==> config.mk <==
export PLATFORM = ihp-sg13g2
export DESIGN_NAME = car_motion_ctrl_flat
export DESIGN_NICKNAME = d
export VERILOG_FILES = /design/src/rtl/car_motion_ctrl_if.sv /design/src/rtl/car_motion_ctrl.sv /design/src/flat_wrapper.sv
export SDC_FILE = /design/constraint.sdc
export NUM_CORES = 1
export LEC_CHECK = 0
export BUFFER_PORTS_ARGS = -buffer_cell sg13g2_buf_4
export CAP_MARGIN = 30
export CORE_UTILIZATION = 60
export CTS_CLUSTER_SIZE = 8
export DETAILED_ROUTE_END_ITERATION = 12
export GPL_TIMING_DRIVEN = 0
export PLACE_DENSITY = 0.8
export SLEW_MARGIN = 20
export SYNTH_ARGS = -nofsm -noshare
export SYNTH_HDL_FRONTEND = slang
export SYNTH_SLANG_ARGS = --single-unit
export TNS_END_PERCENT = 30
==> constraint.sdc <==
create_clock -name input_clk -period 3 [get_ports input_clk]
set_input_delay 0.3 -clock input_clk [delete_from_list [all_inputs] [get_ports input_clk]]
set_output_delay 0.3 -clock input_clk [all_outputs]
set_load 0.01 [all_outputs]
==> src/rtl/car_motion_ctrl_if.sv <==
// Target/door-button inputs and floor/status outputs of the car motion sequencer.
// The controller connects through the slave modport; its driver uses master.
interface car_motion_ctrl_if;
  logic [2:0] input_des;
  logic       input_bool;
  logic       input_door_hold;
  logic [2:0] output_now;
  logic       output_dir;
  logic       output_moving;
  logic       output_door_open;
  logic       output_arrive;

  modport master (
    output input_des, input_bool, input_door_hold,
    input  output_now, output_dir, output_moving, output_door_open, output_arrive
  );

  modport slave (
    input  input_des, input_bool, input_door_hold,
    output output_now, output_dir, output_moving, output_door_open, output_arrive
  );
endinterface

==> src/rtl/car_motion_ctrl.sv <==
// Car motion and door sequencer: steps one floor per travel period toward the
// target and runs a timed door cycle on arrival, feeding floor/direction back upstream.
module car_motion_ctrl #(
  parameter int unsigned TRAVEL_CYCLES = 50_000_000,
  parameter int unsigned DOOR_CYCLES   = 150_000_000,
  parameter int unsigned TOP_FLOOR     = 6
) (
  input  logic                input_clk,
  input  logic                input_rst_n,
  car_motion_ctrl_if.slave    bus
);

  localparam int unsigned CNT_MAX = (TRAVEL_CYCLES > DOOR_CYCLES) ? TRAVEL_CYCLES : DOOR_CYCLES;
  localparam int unsigned CNT_W   = $clog2(CNT_MAX);
  localparam logic [CNT_W-1:0] TRAVEL_LAST = CNT_W'(TRAVEL_CYCLES - 1);
  localparam logic [CNT_W-1:0] DOOR_LAST   = CNT_W'(DOOR_CYCLES - 1);
  localparam logic [2:0]       TOP         = 3'(TOP_FLOOR);

  typedef enum logic [1:0] {IDLE, MOVE, DOOR} state_t;

  state_t           state_q, state_d;
  logic [2:0]       now_q, now_d;
  logic             dir_q, dir_d;
  logic [CNT_W-1:0] cnt_q, cnt_d;
  logic             moving_q, door_q, arrive_q, arrive_d;

  logic [2:0]       next_floor;
  logic             target_ok, beyond, end_floor;

  // Floor reached at the end of the current segment, clamped to the shaft.
  always_comb begin
    next_floor = now_q;
    if (dir_q && (now_q < TOP))
      next_floor = now_q + 3'd1;
    else if (!dir_q && (now_q > 3'd1))
      next_floor = now_q - 3'd1;
    target_ok = bus.input_bool && (bus.input_des >= 3'd1) && (bus.input_des <= TOP);
    beyond    = dir_q ? (bus.input_des > next_floor) : (bus.input_des < next_floor);
    end_floor = (next_floor == 3'd1) || (next_floor == TOP);
  end

  always_comb begin
    state_d  = state_q;
    now_d    = now_q;
    dir_d    = dir_q;
    cnt_d    = cnt_q;
    arrive_d = 1'b0;
    unique case (state_q)
      IDLE: begin
        if (target_ok) begin
          cnt_d = '0;
          if (bus.input_des == now_q) begin
            state_d  = DOOR;
            arrive_d = 1'b1;
          end else begin
            state_d = MOVE;
            dir_d   = (bus.input_des > now_q);
          end
        end
      end
      MOVE: begin
        if (cnt_q == TRAVEL_LAST) begin
          // Segment complete: commit the new floor and decide on the same edge.
          cnt_d = '0;
          now_d = next_floor;
          if (target_ok && (bus.input_des == next_floor)) begin
            state_d  = DOOR;
            arrive_d = 1'b1;
          end else if (!(target_ok && beyond && !end_floor)) begin
            state_d = IDLE;
          end
        end else begin
          cnt_d = cnt_q + CNT_W'(1);
        end
      end
      DOOR: begin
        if (bus.input_door_hold) begin
          cnt_d = '0;
        end else if (cnt_q == DOOR_LAST) begin
          cnt_d   = '0;
          state_d = IDLE;
        end else begin
          cnt_d = cnt_q + CNT_W'(1);
        end
      end
      default: state_d = IDLE;
    endcase
  end

  always_ff @(posedge input_clk) begin
    if (!input_rst_n) begin
      state_q  <= IDLE;
      now_q    <= 3'd1;
      dir_q    <= 1'b1;
      cnt_q    <= '0;
      moving_q <= 1'b0;
      door_q   <= 1'b0;
      arrive_q <= 1'b0;
    end else begin
      state_q  <= state_d;
      now_q    <= now_d;
      dir_q    <= dir_d;
      cnt_q    <= cnt_d;
      moving_q <= (state_d == MOVE);
      door_q   <= (state_d == DOOR);
      arrive_q <= arrive_d;
    end
  end

  assign bus.output_now       = now_q;
  assign bus.output_dir       = dir_q;
  assign bus.output_moving    = moving_q;
  assign bus.output_door_open = door_q;
  assign bus.output_arrive    = arrive_q;

endmodule

==> src/flat_wrapper.sv <==
// flat-port wrapper written by rule: the top's interface ports become plain ports
module car_motion_ctrl_flat 
#(
  parameter int unsigned TRAVEL_CYCLES = 50_000_000,
  parameter int unsigned DOOR_CYCLES   = 150_000_000,
  parameter int unsigned TOP_FLOOR     = 6
)
  (input_clk, input_rst_n, bus_input_des, bus_input_bool, bus_input_door_hold, bus_output_now, bus_output_dir, bus_output_moving, bus_output_door_open, bus_output_arrive);
  car_motion_ctrl_if bus_i ();
  input  logic input_clk;
  input  logic input_rst_n;
  input wire logic [$bits(bus_i.input_des)-1:0] bus_input_des;
  input wire logic [$bits(bus_i.input_bool)-1:0] bus_input_bool;
  input wire logic [$bits(bus_i.input_door_hold)-1:0] bus_input_door_hold;
  output wire logic [$bits(bus_i.output_now)-1:0] bus_output_now;
  output wire logic [$bits(bus_i.output_dir)-1:0] bus_output_dir;
  output wire logic [$bits(bus_i.output_moving)-1:0] bus_output_moving;
  output wire logic [$bits(bus_i.output_door_open)-1:0] bus_output_door_open;
  output wire logic [$bits(bus_i.output_arrive)-1:0] bus_output_arrive;
  assign bus_i.input_des = bus_input_des;
  assign bus_i.input_bool = bus_input_bool;
  assign bus_i.input_door_hold = bus_input_door_hold;
  assign bus_output_now = bus_i.output_now;
  assign bus_output_dir = bus_i.output_dir;
  assign bus_output_moving = bus_i.output_moving;
  assign bus_output_door_open = bus_i.output_door_open;
  assign bus_output_arrive = bus_i.output_arrive;
  car_motion_ctrl #(.TRAVEL_CYCLES(TRAVEL_CYCLES), .DOOR_CYCLES(DOOR_CYCLES), .TOP_FLOOR(TOP_FLOOR)) u_core (.input_clk(input_clk), .input_rst_n(input_rst_n), .bus(bus_i));
endmodule
==> results of run 1 <==
## worst max-delay path: cells and delay by family (launching register included)
kind	cells	cell delay (ps)
DFF	1	190
AOI/OAI and AO/OA	3	430
buffers and inverters	4	580
and+or+nand+nor	2	430
## sequential cells by signal (all words and copies together) (netlist names)
signal                       count
u_core.bus.output_door_open      1
u_core.bus.output_arrive         1
u_core.bus.output_dir            1
u_core.bus.output_now            3
u_core.state_q                   1
u_core.cnt_q                    28
## cell usage in the layout (no fill, tap or decap), drive strengths merged, types with 12 or more instances in the layout
master and count:
buf 65, dfrbpq 35, tiehi 35, nor2 29, a21oi 24, o21ai 23, nand2 22, nand3 20
nor3 20, inv 18, nand4 18, nor2b 14, a21o 14, nor4 13, nand2b 12
## area by class of cell
type,count,area [um^2]
flip-flops and latches,35,1715
plain buffers,23,196.0
fillers,390,2183
inverters,13,70.76
tie cells,35,254.0
clock buffers,9,130.6
repair buffers,33,333.9
clock inverters,5,27.22
multi-input cells,273,2769
## power by group
group / switching (W) / internal, W
Clock: 0.000122 / 0.000115
Combinational: 0.0000777 / 0.0000425
Sequential: 0.00000434 / 0.000635
## layer usage
layer   wire (um)  up-vias  part of all wire, %
Metal3       4437      124                   45
Metal4        540        6                  5.5
Metal5         55        -                 0.56
Metal1          -     1395                    -
Metal2       4827     1277                   49
## cell families (layout without fill, tap and decap cells)
group | count (synthesis) | after routing
simple gates | 174 | 174
mux | 4 | 4
buf+inv | 36 | 83
xor+xnor | 17 | 17
flops | 35 | 35
other cells | 1 | 35
compound gates | 78 | 78
## worst max path at each step
stage	startpoint	cells after the start	to
2_1_floorplan	u_core.cnt_q[1]	7	u_core.cnt_q[25]
3_3_place_gp	bus_input_des[1]	8	u_core.cnt_q[23]
3_5_place_dp	bus_input_des[1]	9	u_core.cnt_q[25]
4_1_cts	u_core.state_q[0]	9	u_core.cnt_q[25]
5_1_grt	u_core.state_q[0]	9	u_core.cnt_q[25]
6_report	u_core.state_q[0]	9	u_core.cnt_q[25]
## per-stage QoR
| step | total power, W | instance area (um^2) |
|---|---|---|
| after floorplan | 0.0007214 | 5004 |
| after global placement | 0.0007540 | 5193 |
| after detailed placement | 0.0007625 | 5331 |
| after CTS | 0.0009980 | 5489 |
| after global routing | 0.001038 | 5496 |
| final | 0.0009960 | 5496 |
==> results.md, run 1 <==
- Run status: finished clean
- Cell area after technology mapping: 0.004757 mm^2
- Power density of the placed cells: 181.2 mW/mm^2
- Total via count in the routed design: 2802
- Buffers from clock root to sink, at most: 2
- Worst EP arrival: 1860 ps
- GR Overflow Total: 0
- Fraction of the cycle the final worst path needs: 58.40%
- Maximum vdd drop: 0.002056 V
- Number of tap cells inserted: 0
- Reported leakage power: 156.6 nW
- Number of rows in the core area: 23
- CP Max Fanout: 8
- Wire length reported by the detailed router: about 9900 um
- Largest area contributor in the netlist: sg13g2_dfrbpq_1
- I/O pins: 14
- ANT nets after route: 0
- Area growth from synthesis to layout: 15.52%
- Most utilized layer in the global route result: Metal2
- Dominant combinational cell family by area after synthesis: simple AND/OR/NAND/NOR gates
- Detail Placement HPWL: 7557 um
- Number of detailed-routing iterations run before antenna repair: 4
- IO Port Bufs: 13
- Vertical die dimension: 124.0 um
- Class of the most critical hold timing path: in -> reg
- Share of the synthesized area in compound gates (AO/OA/AOI/OAI): ~17%
- Initial antenna violation count: 0
- Insertion delay of the later-clocked pin in the worst-skew pair: 230 ps
- Syn avg cell area: 13.79 um^2
- Maximum clock rate: between 0.5 and 0.6 GHz
- Setup fix buffers added after clock tree synthesis: 0
- Worst slack, placed: 1256 ps
- RSZ-0062 raised after global routing: false
- Post-synthesis sequential area ratio: 36.04%
- Maximum number of pins on one net before global-route repair: 10
- Total core area: 0.007679 mm^2
- Global routing Metal4 resource utilization: 0.2142%
- Number of max-fanout violations in the final report: 0
- Startpoint type of the worst setup path: flop
- Post-CTS Hold Fix Bufs: 0
- Required time worst endpoint: 3100 ps
- Metal2 usage: 23.38%
- Post_cts resized: 0
- Final core area utilization: 71.57%
- Endpoint of the worst register-to-register path: u_core.cnt_q[25]
- Count of warnings emitted by yosys: 1
- Final min period: 1752 ps
- Least setup slack across all paths after layout: approximately 1200 ps
- Number of CTS-inserted buffers: 9
- Worst Hold Slack: 275.5 ps
- Fin. max-slew vios: 0
- Number of synthesized register bits: 35
- Final nets: between 400 and 500
- Ratio of cells with drive above 1 in the final layout: 7.746%
- Share of synthesized cell area in and, or, nand and nor gates: 34.37%
- Htree depth: 3
- Number of DRC violations after detailed-routing iteration 0: 158
- Start point of the worst min-delay path: input_rst_n
- Hold Path Sink: u_core.cnt_q[23]
- Max cap viols: 0
- Final std cells w/o fill: 426
- FF-to-FF path depth: 9
- Most numerous cell in the Yosys netlist: sg13g2_dfrbpq_1
- Mux cell area share after synthesis: 1.526%
- Final weighted congestion in routability-driven placement: 0.4759
- Slew at the pin closest to its max-slew limit: between 300 and 400 ps
- Clock Sink Count: 35
- XOR/XNOR share of the synthesized area: a little over 5%
- Number of different library cells in the post-synthesis netlist: 33
- Die Outline Area: 0.01539 mm^2
- Dominant cells by area after synthesis: sg13g2_dfrbpq_1 36%, sg13g2_a21oi_1 4.6%, sg13g2_nor2_1 4.4%
- Metal3 global-route usage: 14.43%
- Number of global-route vias before repair: 2724
- Detailed-route wire length per cell: 23.15 um
- Vias per inst: 6.577
- Setup Crit Path Kind: reg -> reg
- Worst setup skew after layout: 16.51 ps
- Inserted Diodes: 0
- Final routed DRC violation total: 0
- Global-route wire length before repair: 16290 um
- Most frequently used flop master after synthesis: sg13g2_dfrbpq_1
- Final TNS setup: 0 ps
- Overall Global Routing Usage: 9.213%
- Root Buffer: sg13g2_buf_4
- Count of endpoints failing setup in the final report: 0
- Number of hold violations in the final report: 0
- Max incr delay on CP: around 300 ps
- Critical Path Sink Type: flop
- Reg2reg start: u_core.state_q[0]
- Worst path most repeated cell: sg13g2_buf_1
- Horiz. Die Dim: approximately 120 um
- Yosys top cell area share: 36.04%
- Normalized max-slew margin: 87.14%
- Cell count after synthesis: around 350
- Cell depth of the worst min-delay path: 3
- Effective utilization at floorplan: 61.96%
- Cells along the critical path: buf_1, buf_1, nor2_1, a21o_1, buf_2, buf_1, nand2_1, o21ai_1, a21o_1
- R2R setup slack: 1250 ps
- CTS tree: built
- Clock transition at path regs: 60 ps
- Slowest CP cell: sg13g2_nand2_1
- Most common library cells after synthesis: 35 x sg13g2_dfrbpq_1, 29 x sg13g2_nor2_1, 24 x sg13g2_a21oi_1
- Cell Count Post-Placement: 411
(Power assumes the default switching activity.)
==> run 2: changes to the inputs <==
- ABC_AREA: not set -> 1
- CORE_UTILIZATION: 60 -> 54
- PLACE_DENSITY: 0.8 -> 0.77
- clock period: 3 -> 1.55 ns (I/O delays scaled with it)
==> results.md, run 2 <==
- Run status: finished with violations
- Maximum number of pins on one net before global-route repair: 9 (-1)
- R2R setup slack: -4 ps (-1250 ps)
- Clock Sink Count: 35 (unchanged)
- Cell count after synthesis: 290 (-16%)
- Most frequent cells in the layout: 45 x sg13g2_nand2_1, 44 x sg13g2_inv_1, 35 x sg13g2_tiehi
- Total internal power: 0.001513 W (+91%)
- GR Overflow Total: 0 (unchanged)
- Least setup slack across all paths after layout: -3.537 ps (-1252 ps)
- Ratio of cells with drive above 1 in the final layout: 16.49% (+8.7 points)
- Cells along the critical path: nand2_1, nor2b_2, nand3_1, buf_2, nor3_2, nand4_1, nor3_2, nand3_1, nor2_2, nand3_1, nand2_1, nor2_1
- Detailed-route wire length per cell: 18.93 um (-18%)
- Wire length reported by the detailed router: 7116 um (-28%)
- Most frequently used flop master after synthesis: sg13g2_dfrbpq_1
- Number of synthesized register bits: 35 (unchanged)
- Power density of the placed cells: 393.7 mW/mm^2 (+120%)
- Final TNS setup: -3.537 ps (-3.537 ps)
- Number of max-fanout violations in the final report: 0 (unchanged)
- Critical Path Sink Type: flop
- Worst setup skew after layout: 4.187 ps (-12.32 ps)
- Vias per inst: 5.638 (-14%)
- Die Outline Area: 0.01423 mm^2 (-7.5%)
- RSZ-0062 raised after global routing: true
- Final weighted congestion in routability-driven placement: 0.4487 (-5.7%)
- Post-CTS Hold Fix Bufs: 0 (unchanged)
- Routed wl Metal4: 365 um (-32%)
- Slowest CP cell: sg13g2_dfrbpq_2
- Initial antenna violation count: 0 (unchanged)
- Failing checks: negative setup slack
- IO Port Bufs: 12 (-1)
- Number of different library cells in the post-synthesis netlist: 26 (-21%)
- Overall Global Routing Usage: 7.178% (-2.0 points)
- Yosys top cell area share: 44.70% (+8.7 points)
- Startpoint type of the worst setup path: flop
- CTS tree: built
- Reg2reg start: u_core.cnt_q[5]
- Net switching power of the design: 0.0003434 W (+69%)
- Most common library cells after synthesis: 52 x sg13g2_nand2_1, 43 x sg13g2_inv_1, 35 x sg13g2_dfrbpq_1, 35 x sg13g2_nor2_1, 23 x sg13g2_a21oi_1
- Slew at the pin closest to its max-slew limit: 220.6 ps (-101.9 ps)
- Number of hold violations in the final report: 0 (unchanged)
- Share of total power in combinational logic: 9.9% (-2.2 points)
- Insertion delay of the later-clocked pin in the worst-skew pair: 220 ps (about the same)
- Syn avg cell area: 13.23 um^2 (-4.1%)
- Biggest register: u_core.cnt_q
- Mux cell area share after synthesis: 0% (-1.5 points)
- Vertical die dimension: 119.3 um (-3.8%)
- Total buffers and inverters traversed by the critical path: 1 (-3)
- Cell area after technology mapping: 0.003836 mm^2 (-19%)
- Inserted Diodes: 0 (unchanged)
- Largest area contributor in the netlist: sg13g2_dfrbpq_1
- Dominant cells by area after synthesis: sg13g2_dfrbpq_1 45%, sg13g2_nand2_1 9.8%, sg13g2_nor2_1 6.6%
- Number of detailed-routing iterations run before antenna repair: 4 (unchanged)
- Switching part of the total power: 18.50% (-2.0 points)
- Reported leakage power: 138.9 nW (-11%)
- Maximum vdd drop: 0.004650 V (+130%)
- Part of the total power dissipated in sequential elements: 66.6% (+2.5 points)
- Detail Placement HPWL: 5228 um (-31%)
- ANT nets after route: 0 (unchanged)
- Number of global-route vias before repair: 2039 (-25%)
- Most common cell after layout, fill and taps aside: sg13g2_nand2_1
- Maximum clock rate: 0.6437 GHz (+13%)
- Worst EP arrival: 1660 ps (-200 ps)
- Setup Crit Path Kind: reg -> reg
- I/O pins: 14 (unchanged)
- Post-synthesis sequential area ratio: 44.70% (+8.7 points)
- Worst path most repeated cell: sg13g2_nand3_1
- Dominant combinational cell family by area after synthesis: simple AND/OR/NAND/NOR gates
- Share of synthesized cell area in and, or, nand and nor gates: 33.78% (-0.59 points)
- Total via count in the routed design: 2120 (-24%)
- Number of CTS-inserted buffers: 9 (unchanged)
- Count of warnings emitted by yosys: 1 (unchanged)
- Root Buffer: sg13g2_buf_4
- Horiz. Die Dim: 119.3 um (-3.8%)
- Max cap viols: 0 (unchanged)
- Clock transition at path regs: 40 ps (-20 ps)
- Effective utilization at floorplan: 57.52% (-4.4 points)
- Global-route wire length before repair: 11570 um (-29%)
- Share of the synthesized area in compound gates (AO/OA/AOI/OAI): 12.72% (-4.4 points)
- Cell Count Post-Placement: 339 (-18%)
- Clock network fraction of design power: 23.5% (-0.3 points)
- Count of endpoints failing setup in the final report: 1 (+1)
- Number of DRC violations after detailed-routing iteration 0: 135 (-15%)
- Number of tap cells inserted: 0 (unchanged)
- Routed Metal2 length: 3748 um (-22%)
- Cell depth of the worst min-delay path: 3 (unchanged)
- FF-to-FF path depth: 12 (+3)
- Final min period: 1554 ps (-198.5 ps)
- Number of rows in the core area: 21 (-8.7%)
- CP delay by family, top: simple AND/OR/NAND/NOR gates
- Final routed DRC violation total: 0 (unchanged)
- Class of the most critical hold timing path: in -> reg
- Endpoint of the worst register-to-register path: u_core.cnt_q[27]
- Buffers from clock root to sink, at most: 2 (unchanged)
- Final std cells w/o fill: 376 (-12%)
- Most numerous cell in the Yosys netlist: sg13g2_nand2_1
- Max reg flops: 28 (unchanged)
- Fin. max-slew vios: 0 (unchanged)
- Worst slack, placed: -165.8 ps (-1422 ps)
- Routed wire length on Metal3: 2972 um (-33%)
- Area growth from synthesis to layout: 22.94%
- Max incr delay on CP: 200 ps (-100 ps)
- Fraction of the cycle the final worst path needs: 100.2% (+42 points)
- Hold Path Sink: u_core.bus.output_door_open
- XOR/XNOR share of the synthesized area: 1.135% (-4.1 points)
- Htree depth: 3 (unchanged)
- Required time worst endpoint: 1660 ps (-1440 ps)
- Highest metal used: Metal5
- Final nets: 380 (-12%)
- Normalized max-slew margin: 91.20% (+4.1 points)
- Start point of the worst min-delay path: bus_input_door_hold
- CP Max Fanout: 3 (-5)
- Total core area: 0.006668 mm^2 (-13%)
-- run 2: changes by cell type after synthesis, moves of 8 or more --
cell            before  now
sg13g2_nand2_1      21   52
sg13g2_buf_1        16    3
sg13g2_xor2_1       10    0
sg13g2_a21o_1       14    0
sg13g2_nor2b_1      14    3
sg13g2_inv_1        13   43
sg13g2_nor4_1       12    4
sg13g2_nand4_1      18    7
-- run 2: metrics by stage --
step                      area [um^2]  utilization (%)  total power, W  hold WS (ps)
after floorplan                  4082                -        0.001358         270.4
after global placement           4257            63.84        0.001406         284.6
after detailed placement         4278            64.16        0.001415         284.7
after CTS                        4527            67.89        0.001855         164.2
after global routing             4716            70.72        0.001935         156.1
final                            4716            70.72        0.001857         173.2
-- run 2: worst max-delay path by stage --
stage                                start          endpoint  cells past startpoint
after floorplan            u_core.cnt_q[0]  u_core.cnt_q[27]                     11
after global placement    u_core.cnt_q[20]  u_core.cnt_q[12]                      9
after detailed placement  u_core.cnt_q[20]  u_core.cnt_q[12]                      9
after CTS                  u_core.cnt_q[1]  u_core.cnt_q[15]                     15
after global routing       u_core.cnt_q[1]  u_core.cnt_q[25]                     12
final                      u_core.cnt_q[5]  u_core.cnt_q[27]                     12
-- run 2: routing by layer --
metal	up-vias	GRT usage, %
Metal1	1129	-
Metal2	916	17.91
Metal3	71	11.54
Metal4	4	0
Metal5	-	0
-- run 2: worst reg2reg max path: stages (launching register included) --
cell and delay, ps:
sg13g2_dfrbpq_2 200, sg13g2_nand2_1 80, sg13g2_nor2b_2 70, sg13g2_nand3_1 110, sg13g2_buf_2 110, sg13g2_nor3_2 80
sg13g2_nand4_1 180, sg13g2_nor3_2 170, sg13g2_nand3_1 170, sg13g2_nor2_2 100, sg13g2_nand3_1 90, sg13g2_nand2_1 50
sg13g2_nor2_1 30
-- run 2: logic make-up after synthesis --
logic type,after synthesis
and+or+nand+nor,154
other,1
AOI/OAI and AO/OA,49
DFF,35
xor gates and xnor gates,3
buffers and inverters,48
-- run 2: area by class of cell --
type                            instances  area [um^2]
Clock inverter                          5        27.22
Buffer                                  4        45.36
Inverter                               44        248.6
Tie cell                               35        254.0
Sequential cell                        35         1725
Clock buffer                            9        130.6
Fill cell                             339         1952
Multi-Input combinational cell        206         1912
Timing Repair Buffer                   38        372.0
-- run 2: power groups by stage --
stage	sequential, W	combinational, W	clock (W)
after floorplan	0.00125	0.000109	0
after global placement	0.00125	0.000156	0
after detailed placement	0.00125	0.000165	0
after CTS	0.00124	0.000168	0.000450
after global routing	0.00124	0.000207	0.000492
final	0.00124	0.000184	0.000437
-- run 2: what timing repair did --
item                                    4_1_cts  5_1_grt
pin swaps                                     3       16
resized for setup                             5       26
setup buffers                                 9       15
endpoints found under the setup margin       10       18
==> run 3: changes to the inputs <==
- CTS_BUF_LIST: not set -> sg13g2_buf_16
==> results.md, run 3 (same netlist as run 2, synthesis figures left out) <==
- Run status: finished clean
- Startpoint type of the worst setup path: flop
- Reported leakage power: 134.6 nW (-3.1%)
- Insertion delay of the later-clocked pin in the worst-skew pair: 160 ps (-60 ps)
- Clock transition at path regs: 20 ps (-20 ps)
- Inserted Diodes: 0 (unchanged)
- Normalized max-slew margin: 91.23% (about the same)
- Max incr delay on CP: 190 ps (about the same)
- Routed wire length on Metal3: 2971 um (about the same)
- Power density of the placed cells: 523.3 mW/mm^2 (+33%)
- Initial antenna violation count: 0 (unchanged)
- Horiz. Die Dim: 119.3 um (unchanged)
- Die Outline Area: 0.01423 mm^2 (unchanged)
- Final nets: 377 (-0.79%)
- Maximum vdd drop: 0.005757 V (+24%)
- Class of the most critical hold timing path: in -> reg
- Buffers from clock root to sink, at most: 2 (unchanged)
- Fin. max-slew vios: 0 (unchanged)
- Max cap viols: 0 (unchanged)
- Final weighted congestion in routability-driven placement: 0.4487 (unchanged)
- GR Overflow Total: 0 (unchanged)
- Number of rows in the core area: 21 (unchanged)
- Setup Crit Path Kind: reg -> reg
- Detailed-route wire length per cell: 18.80 um (-0.68%)
- Root Buffer: sg13g2_buf_16
- Effective utilization at floorplan: 57.52% (unchanged)
- Htree depth: 3 (unchanged)
- RSZ-0062 raised after global routing: true
- Required time worst endpoint: 1590 ps (-70 ps)
- Vias per inst: 5.625 (-0.24%)
- Hold Path Sink: u_core.bus.output_door_open
- Number of fill cells in the layout: 306 (-9.7%)
- Final routed DRC violation total: 0 (unchanged)
- Most common cell after layout, fill and taps aside: sg13g2_inv_1
- Start point of the worst min-delay path: bus_input_door_hold
- Worst Hold Slack: 258.0 ps (+84.76 ps)
- Cell depth of the worst min-delay path: 3 (unchanged)
- Total cell area at the placement stage: 0.004278 mm^2 (unchanged)
- Multi-input gate area in the final layout: 0.001912 mm^2 (unchanged)
- Slew at the pin closest to its max-slew limit: 219.9 ps (-0.6576 ps)
- Number of hold violations in the final report: 0 (unchanged)
- Register area: 0.001722 mm^2 (-0.21%)
- Routed wl Metal4: 307 um (-16%)
- CP Max Fanout: 3 (unchanged)
- Number of DRC violations after detailed-routing iteration 0: 99 (-27%)
- Most frequent cells in the layout: 46 x sg13g2_inv_1, 45 x sg13g2_nand2_1, 35 x sg13g2_tiehi
- Ratio of cells with drive above 1 in the final layout: 15.28% (-1.2 points)
- Count of endpoints failing setup in the final report: 0 (-1)
- Worst EP arrival: 1560 ps (-100 ps)
- Overall Global Routing Usage: 7.214% (+0.036 points)
- Worst setup skew after layout: 2.362 ps (-1.825 ps)
- Maximum number of pins on one net before global-route repair: 9 (unchanged)
- Vertical die dimension: 119.3 um (unchanged)
- ANT nets after route: 0 (unchanged)
- Cells along the critical path: nand2_2, nor2_2, nand3_1, nor3_2, nand4_1, nor3_2, nand3_1, nor2_2, nand3_1, nand2_1, nor2_1
- R2R setup slack: 30 ps (+30 ps)
- Least setup slack across all paths after layout: 30.04 ps (+33.58 ps)
- Area growth from synthesis to layout: 29.38%
- Routed Metal2 length: 3732 um (-0.43%)
- Reg2reg start: u_core.cnt_q[0]
- Slowest CP cell: sg13g2_dfrbpq_2
- Biggest register: u_core.cnt_q
- Worst path most repeated cell: sg13g2_nand3_1
- Total core area: 0.006668 mm^2 (unchanged)
- Worst slack, placed: -165.8 ps (unchanged)
- Maximum clock rate: 0.6579 GHz (+2.2%)
- Number of global-route vias before repair: 2047 (+0.39%)
- Number of max-fanout violations in the final report: 0 (unchanged)
- Max reg flops: 28 (unchanged)
- I/O pins: 14 (unchanged)
- Critical Path Sink Type: flop
- Final core area utilization: 74.42% (+3.7 points)
- FF-to-FF path depth: 11 (-1)
- Endpoint of the worst register-to-register path: u_core.cnt_q[27]
- CP delay by family, top: simple AND/OR/NAND/NOR gates
- CTS tree: built
- Global-route wire length before repair: 11580 um (+0.12%)
- Number of CTS-inserted buffers: 9 (unchanged)
- Total Power: 0.002597 W (+40%)
- Fraction of the cycle the final worst path needs: 98.06% (-2.2 points)
- Total via count in the routed design: 2098 (-1.0%)
- Clock Sink Count: 35 (unchanged)
- Detail Placement HPWL: 5228 um (unchanged)
- Area of all placed cells without fillers: 0.004962 mm^2 (+5.2%)
- Number of tap cells inserted: 0 (unchanged)
- IO Port Bufs: 12 (unchanged)
- Wire length reported by the detailed router: 7011 um (-1.5%)
- Total buffers and inverters traversed by the critical path: 0 (-1)
- Final min period: 1520 ps (-33.58 ps)
- Number of detailed-routing iterations run before antenna repair: 4 (unchanged)
[run 3: worst min-delay path: stages]
cell and delay (ps):
sg13g2_buf_4 70, sg13g2_o21ai_1 90, sg13g2_nand2_1 50
[run 3: what timing repair did]
action | in CTS | in global routing
pin swaps | 3 | 14
setup buffers | 9 | 14
hold endpoints to repair | 0 | 0
resized for setup | 6 | 20
endpoints found under the setup margin | 10 | 17
hold buffers | 0 | 0
[run 3: cell type report]
| class | instances | area share, % |
|---|---|---|
| Clock inverter | 5 | 0.5484 |
| Tie cell | 35 | 5.119 |
| Clock buffer | 9 | 8.227 |
| Sequential cell | 35 | 34.70 |
| Multi-Input combinational cell | 206 | 38.54 |
| Buffer | 4 | 0.9141 |
| Inverter | 44 | 4.936 |
| Timing Repair Buffer | 35 | 7.020 |
[run 3: worst max-delay path by stage]
| stage | start | to | slack (ps) | cells after the start |
|---|---|---|---|---|
| final | u_core.cnt_q[0] | u_core.cnt_q[27] | 30 | 11 |
| after global routing | u_core.cnt_q[0] | u_core.cnt_q[25] | -60 | 11 |
| after CTS | u_core.cnt_q[1] | u_core.cnt_q[27] | 10 | 11 |
| after detailed placement | u_core.cnt_q[20] | u_core.cnt_q[12] | -170 | 9 |
| after global placement | u_core.cnt_q[20] | u_core.cnt_q[12] | -140 | 9 |
| after floorplan | u_core.cnt_q[0] | u_core.cnt_q[27] | 160 | 11 |
[run 3: where the power goes]
| group | internal (W) | switching, W | total (W) |
|---|---|---|---|
| combinational | 0.0000622 | 0.000121 | 0.000183 |
| clock | 0.000851 | 0.000320 | 0.00117 |
| sequential | 0.00124 | 0.00000713 | 0.00124 |
| total | 0.00215 | 0.000448 | 0.00260 |
[run 3: per-layer routing]
layer / GRT usage [%] / up-vias / share of wire (%)
Metal5: 0 / - / 0
Metal4: 0 / 0 / 4.4
Metal3: 11.44 / 52 / 42
Metal2: 18.21 / 925 / 53
Metal1: - / 1121 / -
[run 3: through the flow]
step | TNS, ps | instances
2_1_floorplan | 0 | 324
3_3_place_gp | -651.7 | 336
3_5_place_dp | -927.8 | 339
6_report | 0 | 373
5_1_grt | -239.0 | 373
4_1_cts | 0 | 362
